--- src/rtl/cpu_run_controller_if.sv ---
// Board/CPU-facing signal bundle for cpu_run_controller.
// master = board I/O and CPU side, slave = the run controller.
interface cpu_run_controller_if #(
  parameter int PC_W  = 8,
  parameter int CNT_W = 16
);
  logic             run_sw;
  logic             step_key_n;
  logic             instr_done;
  logic [PC_W-1:0]  pc;
  logic             bp_en;
  logic [PC_W-1:0]  bp_addr;
  logic             cpu_en;
  logic             halted;
  logic [1:0]       state;
  logic [CNT_W-1:0] instr_count;

  modport master (
    output run_sw, step_key_n, instr_done, pc, bp_en, bp_addr,
    input  cpu_en, halted, state, instr_count
  );

  modport slave (
    input  run_sw, step_key_n, instr_done, pc, bp_en, bp_addr,
    output cpu_en, halted, state, instr_count
  );
endinterface

--- src/rtl/cpu_run_controller.sv ---
// Run/halt/single-step sequencer producing the CPU clock enable; stops only on instruction boundaries.
// Define CPU_RUN_CTRL_BREAKPOINT_EN to enable the PC breakpoint compare and the BREAK state.
module cpu_run_controller #(
  parameter int DEBOUNCE_CYCLES = 500000,
  parameter int PC_W            = 8,
  parameter int CNT_W           = 16
) (
  input logic                  clk,
  input logic                  rst_n,
  cpu_run_controller_if.slave  bus
);

  typedef enum logic [1:0] {
    st_halt  = 2'd0,
    st_run   = 2'd1,
    st_step  = 2'd2,
    st_break = 2'd3
  } state_t;

  localparam int DB_W = (DEBOUNCE_CYCLES > 1) ? $clog2(DEBOUNCE_CYCLES) : 1;
  localparam logic [DB_W-1:0] DB_LAST = DB_W'(DEBOUNCE_CYCLES - 1);
  // Lane 0 = run switch (idle 0), lane 1 = step key (idle 1, released).
  localparam logic [1:0] LANE_IDLE = 2'b10;

  logic [1:0]       raw_s;
  logic [1:0]       meta_r;
  logic [1:0]       sync_r;
  logic [1:0]       db_r;
  logic [DB_W-1:0]  db_cnt_r [2];
  logic             key_db_d_r;
  logic             run_db_s;
  logic             step_pulse_s;
  logic             bp_hit_s;
  state_t           state_r;
  state_t           next_state_s;
  logic             cpu_en_r;
  logic             halted_r;
  logic [CNT_W-1:0] instr_count_r;

  assign raw_s        = {bus.step_key_n, bus.run_sw};
  assign run_db_s     = db_r[0];
  assign step_pulse_s = key_db_d_r & ~db_r[1];

`ifdef CPU_RUN_CTRL_BREAKPOINT_EN
  assign bp_hit_s = bus.bp_en & (bus.pc == bus.bp_addr);
`else
  logic bp_unused_s;
  assign bp_hit_s    = 1'b0;
  assign bp_unused_s = ^{bus.bp_en, bus.bp_addr, bus.pc};
`endif

  // Synchronise both raw inputs and accept a change only after it has held DEBOUNCE_CYCLES cycles.
  always_ff @(posedge clk or negedge rst_n) begin
    if (!rst_n) begin
      meta_r     <= LANE_IDLE;
      sync_r     <= LANE_IDLE;
      db_r       <= LANE_IDLE;
      key_db_d_r <= 1'b1;
      for (int i = 0; i < 2; i++) begin
        db_cnt_r[i] <= '0;
      end
    end else begin
      meta_r     <= raw_s;
      sync_r     <= meta_r;
      key_db_d_r <= db_r[1];
      for (int i = 0; i < 2; i++) begin
        if (sync_r[i] != db_r[i]) begin
          if (db_cnt_r[i] == DB_LAST) begin
            db_r[i]     <= sync_r[i];
            db_cnt_r[i] <= '0;
          end else begin
            db_cnt_r[i] <= db_cnt_r[i] + DB_W'(1);
          end
        end else begin
          db_cnt_r[i] <= '0;
        end
      end
    end
  end

  // Next-state rules; RUN and STEP only leave on an instruction boundary.
  always_comb begin
    next_state_s = state_r;
    case (state_r)
      st_halt: begin
        if (run_db_s) begin
          next_state_s = st_run;
        end else if (step_pulse_s) begin
          next_state_s = st_step;
        end else begin
          next_state_s = st_halt;
        end
      end
      st_run: begin
        if (bus.instr_done) begin
          if (!run_db_s) begin
            next_state_s = st_halt;
          end else if (bp_hit_s) begin
            next_state_s = st_break;
          end else begin
            next_state_s = st_run;
          end
        end else begin
          next_state_s = st_run;
        end
      end
      st_step: begin
        if (bus.instr_done) begin
          next_state_s = st_halt;
        end else begin
          next_state_s = st_step;
        end
      end
      st_break: begin
        if (!run_db_s) begin
          next_state_s = st_halt;
        end else if (step_pulse_s) begin
          next_state_s = st_step;
        end else begin
          next_state_s = st_break;
        end
      end
      default: next_state_s = st_halt;
    endcase
  end

  // State register with Moore outputs decoded from the next state so they stay registered.
  always_ff @(posedge clk or negedge rst_n) begin
    if (!rst_n) begin
      state_r  <= st_halt;
      cpu_en_r <= 1'b0;
      halted_r <= 1'b1;
    end else begin
      state_r  <= next_state_s;
      cpu_en_r <= (next_state_s == st_run) || (next_state_s == st_step);
      halted_r <= !((next_state_s == st_run) || (next_state_s == st_step));
    end
  end

  // Retired-instruction counter; only reset clears it, halting does not.
  always_ff @(posedge clk or negedge rst_n) begin
    if (!rst_n) begin
      instr_count_r <= '0;
    end else if (cpu_en_r && bus.instr_done) begin
      instr_count_r <= instr_count_r + CNT_W'(1);
    end else begin
      instr_count_r <= instr_count_r;
    end
  end

  assign bus.cpu_en      = cpu_en_r;
  assign bus.halted      = halted_r;
  assign bus.state       = state_r;
  assign bus.instr_count = instr_count_r;

endmodule

--- src/flat_wrapper.sv ---
// flat-port wrapper written by rule: the top's interface ports become plain ports
module cpu_run_controller_flat 
#(
  parameter int DEBOUNCE_CYCLES = 500000,
  parameter int PC_W            = 8,
  parameter int CNT_W           = 16
)
  (clk, rst_n, bus_run_sw, bus_step_key_n, bus_instr_done, bus_pc, bus_bp_en, bus_bp_addr, bus_cpu_en, bus_halted, bus_state, bus_instr_count);
  cpu_run_controller_if #(.PC_W(PC_W), .CNT_W(CNT_W)) bus_i ();
  input logic clk;
  input logic rst_n;
  input wire logic [$bits(bus_i.run_sw)-1:0] bus_run_sw;
  input wire logic [$bits(bus_i.step_key_n)-1:0] bus_step_key_n;
  input wire logic [$bits(bus_i.instr_done)-1:0] bus_instr_done;
  input wire logic [$bits(bus_i.pc)-1:0] bus_pc;
  input wire logic [$bits(bus_i.bp_en)-1:0] bus_bp_en;
  input wire logic [$bits(bus_i.bp_addr)-1:0] bus_bp_addr;
  output wire logic [$bits(bus_i.cpu_en)-1:0] bus_cpu_en;
  output wire logic [$bits(bus_i.halted)-1:0] bus_halted;
  output wire logic [$bits(bus_i.state)-1:0] bus_state;
  output wire logic [$bits(bus_i.instr_count)-1:0] bus_instr_count;
  assign bus_i.run_sw = bus_run_sw;
  assign bus_i.step_key_n = bus_step_key_n;
  assign bus_i.instr_done = bus_instr_done;
  assign bus_i.pc = bus_pc;
  assign bus_i.bp_en = bus_bp_en;
  assign bus_i.bp_addr = bus_bp_addr;
  assign bus_cpu_en = bus_i.cpu_en;
  assign bus_halted = bus_i.halted;
  assign bus_state = bus_i.state;
  assign bus_instr_count = bus_i.instr_count;
  cpu_run_controller #(.DEBOUNCE_CYCLES(DEBOUNCE_CYCLES), .PC_W(PC_W), .CNT_W(CNT_W)) u_core (.clk(clk), .rst_n(rst_n), .bus(bus_i));
endmodule
--- config.mk ---
export PLATFORM = asap7
export DESIGN_NAME = cpu_run_controller_flat
export DESIGN_NICKNAME = d
export VERILOG_FILES = /design/src/rtl/cpu_run_controller_if.sv /design/src/rtl/cpu_run_controller.sv /design/src/flat_wrapper.sv
export SDC_FILE = /design/constraint.sdc
export NUM_CORES = 1
export LEC_CHECK = 0
export BUFFER_PORTS_ARGS = -buffer_cell BUFx4_ASAP7_75t_R
export CORE_MARGIN = 1.5
export CORE_UTILIZATION = 37
export CORNER = BC
export CTS_CLUSTER_SIZE = 40
export DETAILED_ROUTE_END_ITERATION = 7
export PLACE_DENSITY = 0.55
export SYNTH_ARGS = -nofsm -noshare
export SYNTH_HDL_FRONTEND = slang
export SYNTH_SLANG_ARGS = --single-unit
--- constraint.sdc ---
# times in ps, capacitances in fF
create_clock -name clk -period 195 [get_ports clk]
set_input_delay 58.5 -clock clk [delete_from_list [all_inputs] [get_ports clk]]
set_output_delay 58.5 -clock clk [all_outputs]
set_load 3 [all_outputs]
## Word-level counts from Yosys, hierarchy flattened

Index checks and enable logic that the tools add are counted.

| word-level totals | value |
|---|---|
| flip-flop bits (word level) | 65 |
| input bits | 22 |
| word-level logic and storage cells | 43 |

| operators by class | value |
|---|---|
| add/sub/neg operators | 3 |
| equality and inequality tests | 9 |
| multiplexer cells | 12 |
| bitwise operators | 2 |
| reductions and logical operators | 6 |

Operators by type and width:

| kind | number |
|---|---|
| 2-to-1 mux 19 bit | 4 |
| adder 19 x 1 -> 19 bit (second input constant) | 2 |
| == test 19 bit (second input constant) | 2 |
| adder 16 x 1 -> 16 bit (second input constant) | 1 |
| 2-to-1 mux 2 bit | 4 |
| one-hot mux 2 bit (4 select lines) | 1 |
| == test 2 bit (second input constant) | 3 |
| == test 2 x 1 -> 1 bit (second input constant) | 2 |
| AND reduction 2 bit | 2 |
| 2-to-1 mux 1 bit | 3 |
| logical NOT 2 bit | 1 |
| != test 1 bit | 2 |
| AND 1 bit | 1 |
| logical AND 1 bit | 1 |
| logical NOT 1 bit | 1 |
| logical OR 1 bit | 1 |
| inverter 1 bit | 1 |

## Logic depth before layout (Yosys ltp)

Gate-level depths: netlist of run 1.

| depth | value |
|---|---|
| depth after elaboration | 8 |
| gate-level depth with buffers | 6 |
| gate-level depth less buffers | 4 |

## Worst setup path before layout of run 1

OpenSTA, ideal clock, no wires.

| path | value |
|---|---|
| kind | register -> register |
| start point | register u_core.db_cnt_r[19] in the netlist's numbering |
| end point | register u_core.db_cnt_r[28] in the netlist's numbering |
| library setup time | 14.6 ps |
| arrival time | 197.8 ps |
| required time | 180.4 ps |
| path slack | -17.5 ps |
| cell stages (with the launch flop) | 7 |
| buffers on the path | 2 |
| clock period less this slack | 212.5 ps |
| path through | DFFASRHQNx1 OR5x1 BUFx3 OR3x1 BUFx3 XOR2x2 AND2x2 |

| on the way | value |
|---|---|
| cells in the longest elaborated chain, start to end | 3 |
| elaborated cells between the ends (all ways) | 4 |
| those cells by class | 1 x add/sub; 1 x eq/ne; 2 x mux |

RTL lines:

| what | RTL line | RTL |
|---|---|---|
| from (decl) | cpu_run_controller.sv:29 | `logic [DB_W-1:0] db_cnt_r [2];` |
| from (signal, indexed assignment) | cpu_run_controller.sv:72 | `db_cnt_r[i] <= db_cnt_r[i] + DB_W'(1);` |
| adder 19 x 1 -> 19 bit or == test 19 bit (tied branches) | cpu_run_controller.sv:72, cpu_run_controller.sv:68 |  |
| 2-to-1 mux 19 bit * | cpu_run_controller.sv:68 | `if (db_cnt_r[i] == DB_LAST) begin` |
| 2-to-1 mux 19 bit * | cpu_run_controller.sv:67 | `if (sync_r[i] != db_r[i]) begin` |

Every way passes the cells marked *; elsewhere a longest branch is shown, timed or not.
A chain may end at the register's enable or synchronous reset.

## Final worst setup path of run 1

| path | value |
|---|---|
| start point | register u_core.db_cnt_r[4] in the netlist's numbering |
| end point | register u_core.db_cnt_r[18] in the netlist's numbering |

The elaborated chain is that of the path after synthesis.

==> metrics.md, run 1 <==
| Metric | Value |
|---|---|
| Status | `finished clean` |
| Max Cap Violations | `0` |
| XOR/XNOR share of the synthesized area | `0.0734` |
| Pin count of the biggest net entering global routing | `37` |
| First-pass detailed-route iteration total | `2` |
| Yosys warning count | `1` |
| WL final | `844 um` |
| Row count | `41` |
| M3 routed WL | `417 um` |
| CTS Sinks | `65` |
| Antenna Nets Post-Route | `0` |
| Top-count cell post-synth | `DFFASRHQNx1` |
| Number of synthesized register bits | `65` |
| Post-synth top cells | `65 x DFFASRHQNx1, 43 x INVx1, 25 x OR3x1` |
| RSZ-0062 raised after global routing | `yes` |
| PortBufs | `24` |
| Total global routing track utilization | `0.0514` |
| Adder-Cell Fraction of Synth Area | `0` |
| Synth top area share | `0.513` |
| Initial Utilization | `0.383` |
| H-tree depth | `3` |
| Post-synth top flop | `DFFASRHQNx1` |
| Critical Path RT | `237 ps` |
| Simple-Gate Fraction of Synth Area | `0.242` |
| CTS Root Buffer Type | `BUFx4` |
| Cell taking the most area after synthesis | `DFFASRHQNx1` |
| Placement Setup Slack | `-4.18 ps` |
| WP data arrival | `234 ps` |
| Mapped Area | `48.0 um^2` |
| Vias in the first global route | `3080` |
| Final clock skew | `3.34 ps` |
| Sequential area share after synthesis | `0.513` |
| Worst setup EP type | `flop` |
| Area of the die | `207 um^2` |
| Post-DP HPWL | `615 um` |
| PwrDens | `12700 nW/um^2` |
| Fin cells | `528` |
| CTS tree | `done` |
| Worst-path clk slew | `16 ps` |
| Startpoint types | `flop` |
| CP most frequent cell | `OR3x1` |
| Peak supply drop | `0.00369 V` |
| Nets@finish | `463` |
| Routed vias | `3215` |
| Area delta synth->final | `26.3%` |
| Global route overflow | `0` |
| DRC viols | `0` |
| Share of cells above drive strength 1 | `0.330` |
| CTS Buffer Depth | `2` |
| Core area | `126 um^2` |
| Cell variety after synth | `30` |
| Final min period | `192 ps` |
| Via-to-Cell Ratio | `6.09` |
| Cts bufs inserted | `9` |
| Die W | `14.4 um` |
| Max-slew violation count | `0` |
| Worst Tran Pin Value | `90.2 ps` |
| Slew Limit Headroom | `0.718` |
| Clock Latency Late Sink | `47 ps` |
| Hold Vio Cnt, Final | `0` |
| DR WL/cell | `1.60 um` |
| CP top delay family | `simple AND/OR/NAND/NOR gates` |
| Worst hold path class | `input pin to flop` |
| Placed cell count | `505` |
| Compound-Gate Fraction of Synth Area | `0.112` |
| Synth area leaders | `DFFASRHQNx1 51%, XNOR2x2 5.0%, OR3x1 4.6%, OAI21x1 4.4%, INVx1 3.9%` |
| Post-synth ARST share | `1.00` |
| Mapped Avg Cell Area | `0.156 um^2` |
| Top Ports | `42` |
| DR WL M4 | `40 um` |
| Post-Place Cell Area | `58.4 um^2` |
| First-pass GRT wire length | `1410 um` |
| Layout fillers | `672` |
| Fmax | `5.21 GHz` |
| Die height | `14.4 um` |
| Critical path type | `flop to flop` |
| M2 wire length | `363 um` |
| PnR worst setup slack | `3.14 ps` |
| Ant diodes | `0` |
| Main combinational cell family by area after synthesis | `simple AND/OR/NAND/NOR gates` |
| Final setup fails | `0` |
| Final period util | `0.984` |
| CP bufs+invs | `0` |
| Fin area | `60.7 um^2` |
| Post-Syn Instances | `307` |
| Crit-path cells | `OR5x1 > OR3x1 > OR3x1 > OA211x2` |
| Initial DRC count | `86` |
| Cts hold-fix bufs | `0` |
| Leak pwr | `0.0311 uW` |
| Slowest CP cell | `DFFASRHQNx1` |
| Worst Path Max Fanout | `7` |
| GP Congestion | `0.510` |
| CP max stage delay | `53 ps` |
==> cell families (layout without fill, tap and decap cells) <==
logic type | count (synthesis) | in the layout
AOI/OAI and AO/OA | 44 | 44
xor gates and xnor gates | 22 | 22
buffers and inverters | 54 | 129
DFF | 65 | 65
other | 1 | 65
and+or+nand+nor | 121 | 121
==> registers in the layout, summed over array words and instances, names as in the netlist <==
signal / cells
u_core.bus.instr_count: 16
u_core.key_db_d_r: 1
u_core.db_r: 2
u_core.bus.cpu_en: 1
u_core.db_cnt_r: 38
u_core.sync_r: 2
u_core.bus.state: 2
u_core.bus.halted: 1
u_core.meta_r: 2
==> through the flow <==
stage	setup TNS (ps)	hold WS [ps]	power [uW]	util
CTS	0	13.8	779	0.480
finish	0	15.7	773	0.483
detailed placement	-4.18	31.3	437	0.465
floorplan	-9.43	30.8	399	-
global route	-1.22	12.6	803	0.483
global placement	-4.29	31.3	436	0.465
==> per-layer routing <==
layer | global-route usage | part of all wire
M7 | 0 | 0
M6 | 0 | 0
M5 | 0.0204 | 0.027
M4 | 0.0157 | 0.047
M3 | 0.0994 | 0.49
M2 | 0.118 | 0.43
==> where the power goes <==
| group | total, uW | internal [uW] | switching, uW |
|---|---|---|---|
| logic | 95.5 | 42.6 | 52.9 |
| registers | 336 | 327 | 8.85 |
| clock network | 341 | 152 | 189 |
==> final timing paths <==
check | start | cells after the start | slack (ps) | to
min reg2reg | u_core.meta_r[0] | 1 | 28 | u_core.sync_r[0]
max | u_core.db_cnt_r[4] | 4 | 3 | u_core.db_cnt_r[18]
min in group asynchronous | rst_n | 1 | 16 | u_core.db_cnt_r[31]
min | bus_run_sw | 1 | 16 | u_core.meta_r[0]
max reg2reg | u_core.db_cnt_r[4] | 4 | 3 | u_core.db_cnt_r[18]
max in group asynchronous | rst_n | 2 | 115 | u_core.bus.instr_count[2]
==> cell type report <==
type,count,area [um^2],area share
Clock buffer,11,1.17,0.0192
Clock inverter,5,0.365,0.00601
Inverter,43,1.92,0.0317
Multi-Input combinational cell,187,20.6,0.339
Sequential cell,65,24.6,0.406
Tap cell,82,2.39,0.0394
Tie cell,65,2.84,0.0469
Timing Repair Buffer,70,6.75,0.111
==> what timing repair did <==
action	in CTS	in global routing
endpoints found under the hold margin	0	0
resized for setup	2	8
endpoints found under the setup margin	6	9
setup buffers	5	3
==> placed cells by master (no fill, tap or decap), types with 3 or more instances in the layout <==
master	netlist	layout
INVx2	0	3
DFFASRHQNx1	65	65
AOI21x1	5	5
BUFx4	0	26
OA21x2	5	5
NOR3x1	4	4
BUFx6f	1	3
AO31x2	3	3
XNOR2x2	15	15
TIEHIx1	1	65
INVx1	43	40
NAND2x1	14	14
AND4x1	9	9
AND2x2	12	12
INVx3	0	5
OR2x2	9	9
BUFx3	2	43
OR4x1	12	12
BUFx4f	0	7
AND3x1	18	18
XOR2x2	7	7
OR3x1	25	24
AO21x1	5	5
OAI21x1	18	18
OR5x1	11	11
NOR2x1	3	3
OA211x2	4	4
==> worst reg2reg max path, stage by stage (launching register included) <==
cell,delay [ps]
DFFASRHQNx1,53
OR5x1,46
OR3x1,39
OR3x1,27
OA211x2,23
No activity file was read; power rests on OpenSTA's default activity.
==> run 2: changes to the inputs <==
--- a/config.mk
+++ b/config.mk
@@ -11,7 +11,7 @@
 export CORNER = BC
 export CTS_CLUSTER_SIZE = 40
 export DETAILED_ROUTE_END_ITERATION = 7
-export PLACE_DENSITY = 0.55
+export PLACE_DENSITY = 0.53
 export SYNTH_ARGS = -nofsm -noshare
 export SYNTH_HDL_FRONTEND = slang
 export SYNTH_SLANG_ARGS = --single-unit
==> constraint.sdc (replaced) <==
# times in ps, capacitances in fF
create_clock -name clk -period 190 [get_ports clk]
set_input_delay 57 -clock clk [delete_from_list [all_inputs] [get_ports clk]]
set_output_delay 57 -clock clk [all_outputs]
set_load 3 [all_outputs]
==> metrics.md, run 2 (synthesis results as in run 1) <==
| Metric | Value |
|---|---|
| CP most frequent cell | `OR5x1` |
| M3 routed WL | `415 um` |
| Worst Tran Pin Value | `87.3 ps` |
| Worst setup EP type | `flop` |
| CTS Buffer Depth | `2` |
| Worst-path clk slew | `15 ps` |
| Slowest CP cell | `DFFASRHQNx1` |
| PnR worst setup slack | `-3.21 ps` |
| Post-Place Cell Area | `58.8 um^2` |
| Startpoint types | `flop` |
| Leak pwr | `0.0338 uW` |
| CP top delay family | `simple AND/OR/NAND/NOR gates` |
| Row count | `41` |
| Max Cap Violations | `0` |
| WL final | `831 um` |
| Most frequent cells in the layout | `65 x DFFASRHQNx1, 65 x TIEHIx1, 60 x BUFx3` |
| Die height | `14.4 um` |
| Top Ports | `42` |
| Status | `finished with violations` |
| DRC viols | `0` |
| DR WL/cell | `1.52 um` |
| First-pass GRT wire length | `1410 um` |
| DR WL M4 | `39 um` |
| First-pass detailed-route iteration total | `3` |
| Failing checks | `negative setup slack` |
| Register Area | `24.6 um^2` |
| CTS Sinks | `65` |
| Routed vias | `3289` |
| Share of cells above drive strength 1 | `0.361` |
| Ant diodes | `0` |
| Critical Path RT | `224 ps` |
| Global route overflow | `0` |
| M2 wire length | `346 um` |
| Fin area | `62.9 um^2` |
| Area delta synth->final | `30.9%` |
| CP max stage delay | `44 ps` |
| Layout fillers | `664` |
| PortBufs | `24` |
| PwrDens | `14500 nW/um^2` |
| Setup TNS Final | `-3.21 ps` |
| CTS Root Buffer Type | `BUFx4` |
| Final min period | `193 ps` |
| RSZ-0062 raised after global routing | `yes` |
| Pin count of the biggest net entering global routing | `43` |
| Fin cells | `545` |
| CTS tree | `done` |
| Antenna Nets Post-Route | `0` |
| Final clock skew | `2.70 ps` |
| Worst hold path class | `input pin to flop` |
| Post-DP HPWL | `603 um` |
| Hold Slack | `13.6 ps` |
| Peak supply drop | `0.00500 V` |
| Clock Latency Late Sink | `46 ps` |
| GP Congestion | `0.501` |
| Vias in the first global route | `3154` |
| Initial Utilization | `0.383` |
| Cts hold-fix bufs | `0` |
| CP bufs+invs | `2` |
| H-tree depth | `3` |
| Nets@finish | `480` |
| Largest register by flop count | `u_core.db_cnt_r` |
| WP data arrival | `227 ps` |
| Die W | `14.4 um` |
| Crit-path cells | `BUFx3 > OR3x1 > OR5x1 > BUFx6f > OR5x1 > XNOR2x2` |
| Max FFs per register | `38` |
| Worst Path Max Fanout | `10` |
| Total global routing track utilization | `0.0520` |
| Area of the die | `207 um^2` |
| Tot Pwr | `910 uW` |
| Critical path type | `flop to flop` |
| Core area | `126 um^2` |
| Hold Vio Cnt, Final | `0` |
| Multi-input gate area | `20.6 um^2` |
| Final setup fails | `1` |
| Initial DRC count | `84` |
| Final period util | `1.02` |
| Max-slew violation count | `0` |
| Slew Limit Headroom | `0.727` |
| Placed cell count | `510` |
| Via-to-Cell Ratio | `6.03` |
| Cts bufs inserted | `9` |
| Fmax | `5.18 GHz` |
## run 2: power by group
group	total, uW	switching (uW)	internal [uW]
combinational	105	56.6	48.5
sequential	344	7.72	336
clock	461	183	278
total	910	247	663
## run 2: path summary, 6_finish.rpt
kind / end / startpoint / slack (ps) / cells after the start
hold / removal: u_core.meta_r[1] / bus_step_key_n / 14 / 1
max in group asynchronous: u_core.bus.instr_count[2] / rst_n / 109 / 2
hold reg to reg: u_core.sync_r[0] / u_core.meta_r[0] / 30 / 1
setup / recovery: u_core.bus.instr_count[15] / u_core.bus.instr_count[2] / -3 / 6
setup reg to reg: u_core.bus.instr_count[15] / u_core.bus.instr_count[2] / -3 / 6
min in group asynchronous: u_core.db_cnt_r[35] / rst_n / 21 / 1
## run 2: stage by stage
| step | utilization | setup WS (ps) |
|---|---|---|
| after floorplan | - | -12.0 |
| after global placement | 0.469 | -8.02 |
| after detailed placement | 0.469 | -9.40 |
| after CTS | 0.490 | -2.93 |
| after global routing | 0.501 | -7.35 |
| final | 0.501 | -3.21 |
## run 2: area by class of cell
cell class	instances	area share
flip-flops and latches	65	0.392
multi-input cells	187	0.327
repair buffers	87	0.132
tie cells	65	0.0452
well taps	82	0.0380
clock buffers	16	0.0336
inverters	43	0.0318
## run 2: metal layers
layer,share of wire,global-route usage
M7,0,0
M6,0,0
M5,0.035,0.0252
M4,0.047,0.0143
M3,0.50,0.101
M2,0.42,0.115
## run 2: what timing repair did
item                                    CTS  global route
cloned                                    0             0
setup buffers                             6            13
gates resized for setup                   8             9
pin swaps                                 0             0
endpoints found under the setup margin    7            18
==> run 3: changes to the inputs <==
--- a/config.mk
+++ b/config.mk
@@ -5,13 +5,14 @@
 export SDC_FILE = /design/constraint.sdc
 export NUM_CORES = 1
 export LEC_CHECK = 0
+export ABC_AREA = 1
 export BUFFER_PORTS_ARGS = -buffer_cell BUFx4_ASAP7_75t_R
 export CORE_MARGIN = 1.5
 export CORE_UTILIZATION = 37
 export CORNER = BC
 export CTS_CLUSTER_SIZE = 40
 export DETAILED_ROUTE_END_ITERATION = 7
-export PLACE_DENSITY = 0.53
+export PLACE_DENSITY = 0.52
 export SYNTH_ARGS = -nofsm -noshare
 export SYNTH_HDL_FRONTEND = slang
 export SYNTH_SLANG_ARGS = --single-unit
==> metrics.md, run 3 <==
| Metric | Value |
|---|---|
| Synth top area share | `0.469` |
| Cts hold-fix bufs | `0` |
| Slew Limit Headroom | `0.713` |
| WP data arrival | `127 ps` |
| First-pass GRT wire length | `1430 um` |
| WL final | `855 um` |
| Fmax | `5.43 GHz` |
| Global route overflow | `0` |
| Hold Slack | `13.2 ps` |
| DRC viols | `0` |
| Routed vias | `3225` |
| Most frequent cells in the layout | `65 x DFFASRHQNx1, 65 x TIEHIx1, 49 x INVx1` |
| DR WL M4 | `38 um` |
| Post-synth top cells | `65 x DFFASRHQNx1, 54 x INVx1, 39 x NOR2x1` |
| Status | `finished clean` |
| Total global routing track utilization | `0.0495` |
| Max Cap Violations | `0` |
| Cell variety after synth | `29` |
| Worst Path Max Fanout | `3` |
| Post-synth ARST share | `1.00` |
| First-pass detailed-route iteration total | `2` |
| Layout fillers | `727` |
| Initial Utilization | `0.381` |
| Max-slew violation count | `0` |
| Post-Place Cell Area | `61.5 um^2` |
| CP bufs+invs | `2` |
| Worst hold path class | `input pin to flop` |
| Post-synth top flop | `DFFASRHQNx1` |
| Cell taking the most area after synthesis | `DFFASRHQNx1` |
| CP max stage delay | `48 ps` |
| Final clock skew | `3.17 ps` |
| Final min period | `184 ps` |
| Internal power | `529 uW` |
| Antenna Nets Post-Route | `0` |
| Pin count of the biggest net entering global routing | `41` |
| Core area | `138 um^2` |
| Largest register by flop count | `u_core.db_cnt_r` |
| CTS Root Buffer Type | `BUFx4` |
| CTS Sinks | `65` |
| Sw Ratio | `0.311` |
| Cts bufs inserted | `9` |
| CTS Buffer Depth | `2` |
| M2 wire length | `398 um` |
| Psw | `239 uW` |
| Top-count cell post-synth | `DFFASRHQNx1` |
| Number of synthesized register bits | `65` |
| Sequential area share after synthesis | `0.469` |
| Final setup fails | `0` |
| Post-Syn Instances | `352` |
| Leak pwr | `0.0350 uW` |
| Comb pwr share | `0.071` |
| Yosys warning count | `1` |
| Startpoint types | `flop` |
| Clock Latency Late Sink | `47 ps` |
| Worst-path clk slew | `16 ps` |
| DR WL/cell | `1.49 um` |
| Final core utilization | `0.473` |
| Area delta synth->final | `24.1%` |
| Share of cells above drive strength 1 | `0.307` |
| Fin area | `65.2 um^2` |
| Initial DRC count | `64` |
| Synth area leaders | `DFFASRHQNx1 47%, NOR2x1 6.5%, NAND2x1 5.3%, XOR2x2 5.2%, INVx1 4.5%` |
| Via-to-Cell Ratio | `5.61` |
| CTS tree | `done` |
| M3 routed WL | `398 um` |
| Max FFs per register | `38` |
| Vias in the first global route | `3029` |
| Reg power frac | `0.429` |
| Die W | `14.9 um` |
| Nets@finish | `506` |
| Critical Path RT | `133 ps` |
| Crit-path cells | `INVx2 > BUFx4` |
| Critical path type | `flop to primary output` |
| GP Congestion | `0.494` |
| Worst Tran Pin Value | `92.0 ps` |
| Mapped Area | `52.6 um^2` |
| Die height | `14.9 um` |
| Worst setup EP type | `primary output` |
| Top Ports | `42` |
| Post-DP HPWL | `628 um` |
| Row count | `43` |
| Ant diodes | `0` |
| H-tree depth | `3` |
| Clock power share | `0.500` |
| CP top delay family | `flip-flops` |
| PortBufs | `24` |
| PwrDens | `11800 nW/um^2` |
| Peak supply drop | `0.00375 V` |
| Final period util | `0.970` |
| Hold Vio Cnt, Final | `0` |
| Mapped Avg Cell Area | `0.149 um^2` |
| Slowest CP cell | `DFFASRHQNx1` |
| Area of the die | `223 um^2` |
## run 3: repair_timing
item | CTS | global route
pin swaps | 0 | 1
setup buffers | 5 | 17
endpoints found under the setup margin | 8 | 17
resized for setup | 5 | 4
## run 3: final timing paths
path / slack [ps] / cells after the start / to / start
max reg2reg: 9 / 6 / u_core.bus.instr_count[13] / u_core.bus.instr_count[3]
min: 13 / 1 / u_core.meta_r[1] / bus_step_key_n
max in group asynchronous: 117 / 2 / u_core.db_cnt_r[26] / rst_n
min reg2reg: 28 / 1 / u_core.sync_r[0] / u_core.meta_r[0]
min in group asynchronous: 21 / 1 / u_core.bus.instr_count[12] / rst_n
max: 6 / 2 / bus_instr_count[7] / u_core.bus.instr_count[7]
## run 3: area by class of cell
type                            count  area (um^2)  area share
Timing Repair Buffer               60         5.83      0.0894
Tie cell                           65         2.84      0.0436
Clock buffer                       12         1.40      0.0215
Inverter                           62         2.92      0.0447
Multi-Input combinational cell    221         24.8       0.380
Tap cell                           86         2.51      0.0384
Clock inverter                      4        0.306     0.00469
Sequential cell                    65         24.6       0.378
## run 3: worst register-to-register path, stage delays in order, from the launching register on
cell	delay (ps)
DFFASRHQNx1	51
BUFx3	18
NOR2x1	15
NAND3x2	18
NOR3x2	24
NAND3x1	16
XOR2x2	26
## run 3: layer usage
metal	part of all wire	track usage	up-vias
M1	-	-	1293
M2	0.47	0.119	1830
M3	0.47	0.0885	79
M4	0.044	0.0168	23
M5	0.023	0.0197	0
M6	0	0	0
M7	0	0	-
## run 3: power by group through the flow
stage	clock network, uW	registers, uW	logic [uW]
3_5_place_dp	0	339	52.7
3_3_place_gp	0	339	52.6
4_1_cts	394	330	52.9
6_report	384	330	54.5
2_1_floorplan	0	339	32.2
5_1_grt	411	330	58.7
## run 3: kinds of logic after synthesis
family | synth area share
AOI/OAI and AO/OA | 0.0913
xor gates and xnor gates | 0.0552
buffers and inverters | 0.0585
DFF | 0.469
other | 0.000832
and+or+nand+nor | 0.325
## run 3: through the flow
stage	setup slack [ps]	power [uW]	TNS, ps	instances
after floorplan	11.7	371	0	416
after global placement	-0.546	392	-0.546	538
after detailed placement	-1.16	392	-1.38	538
after CTS	0.125	777	0	558
after global routing	-0.131	800	-0.131	575
final	5.69	768	0	575
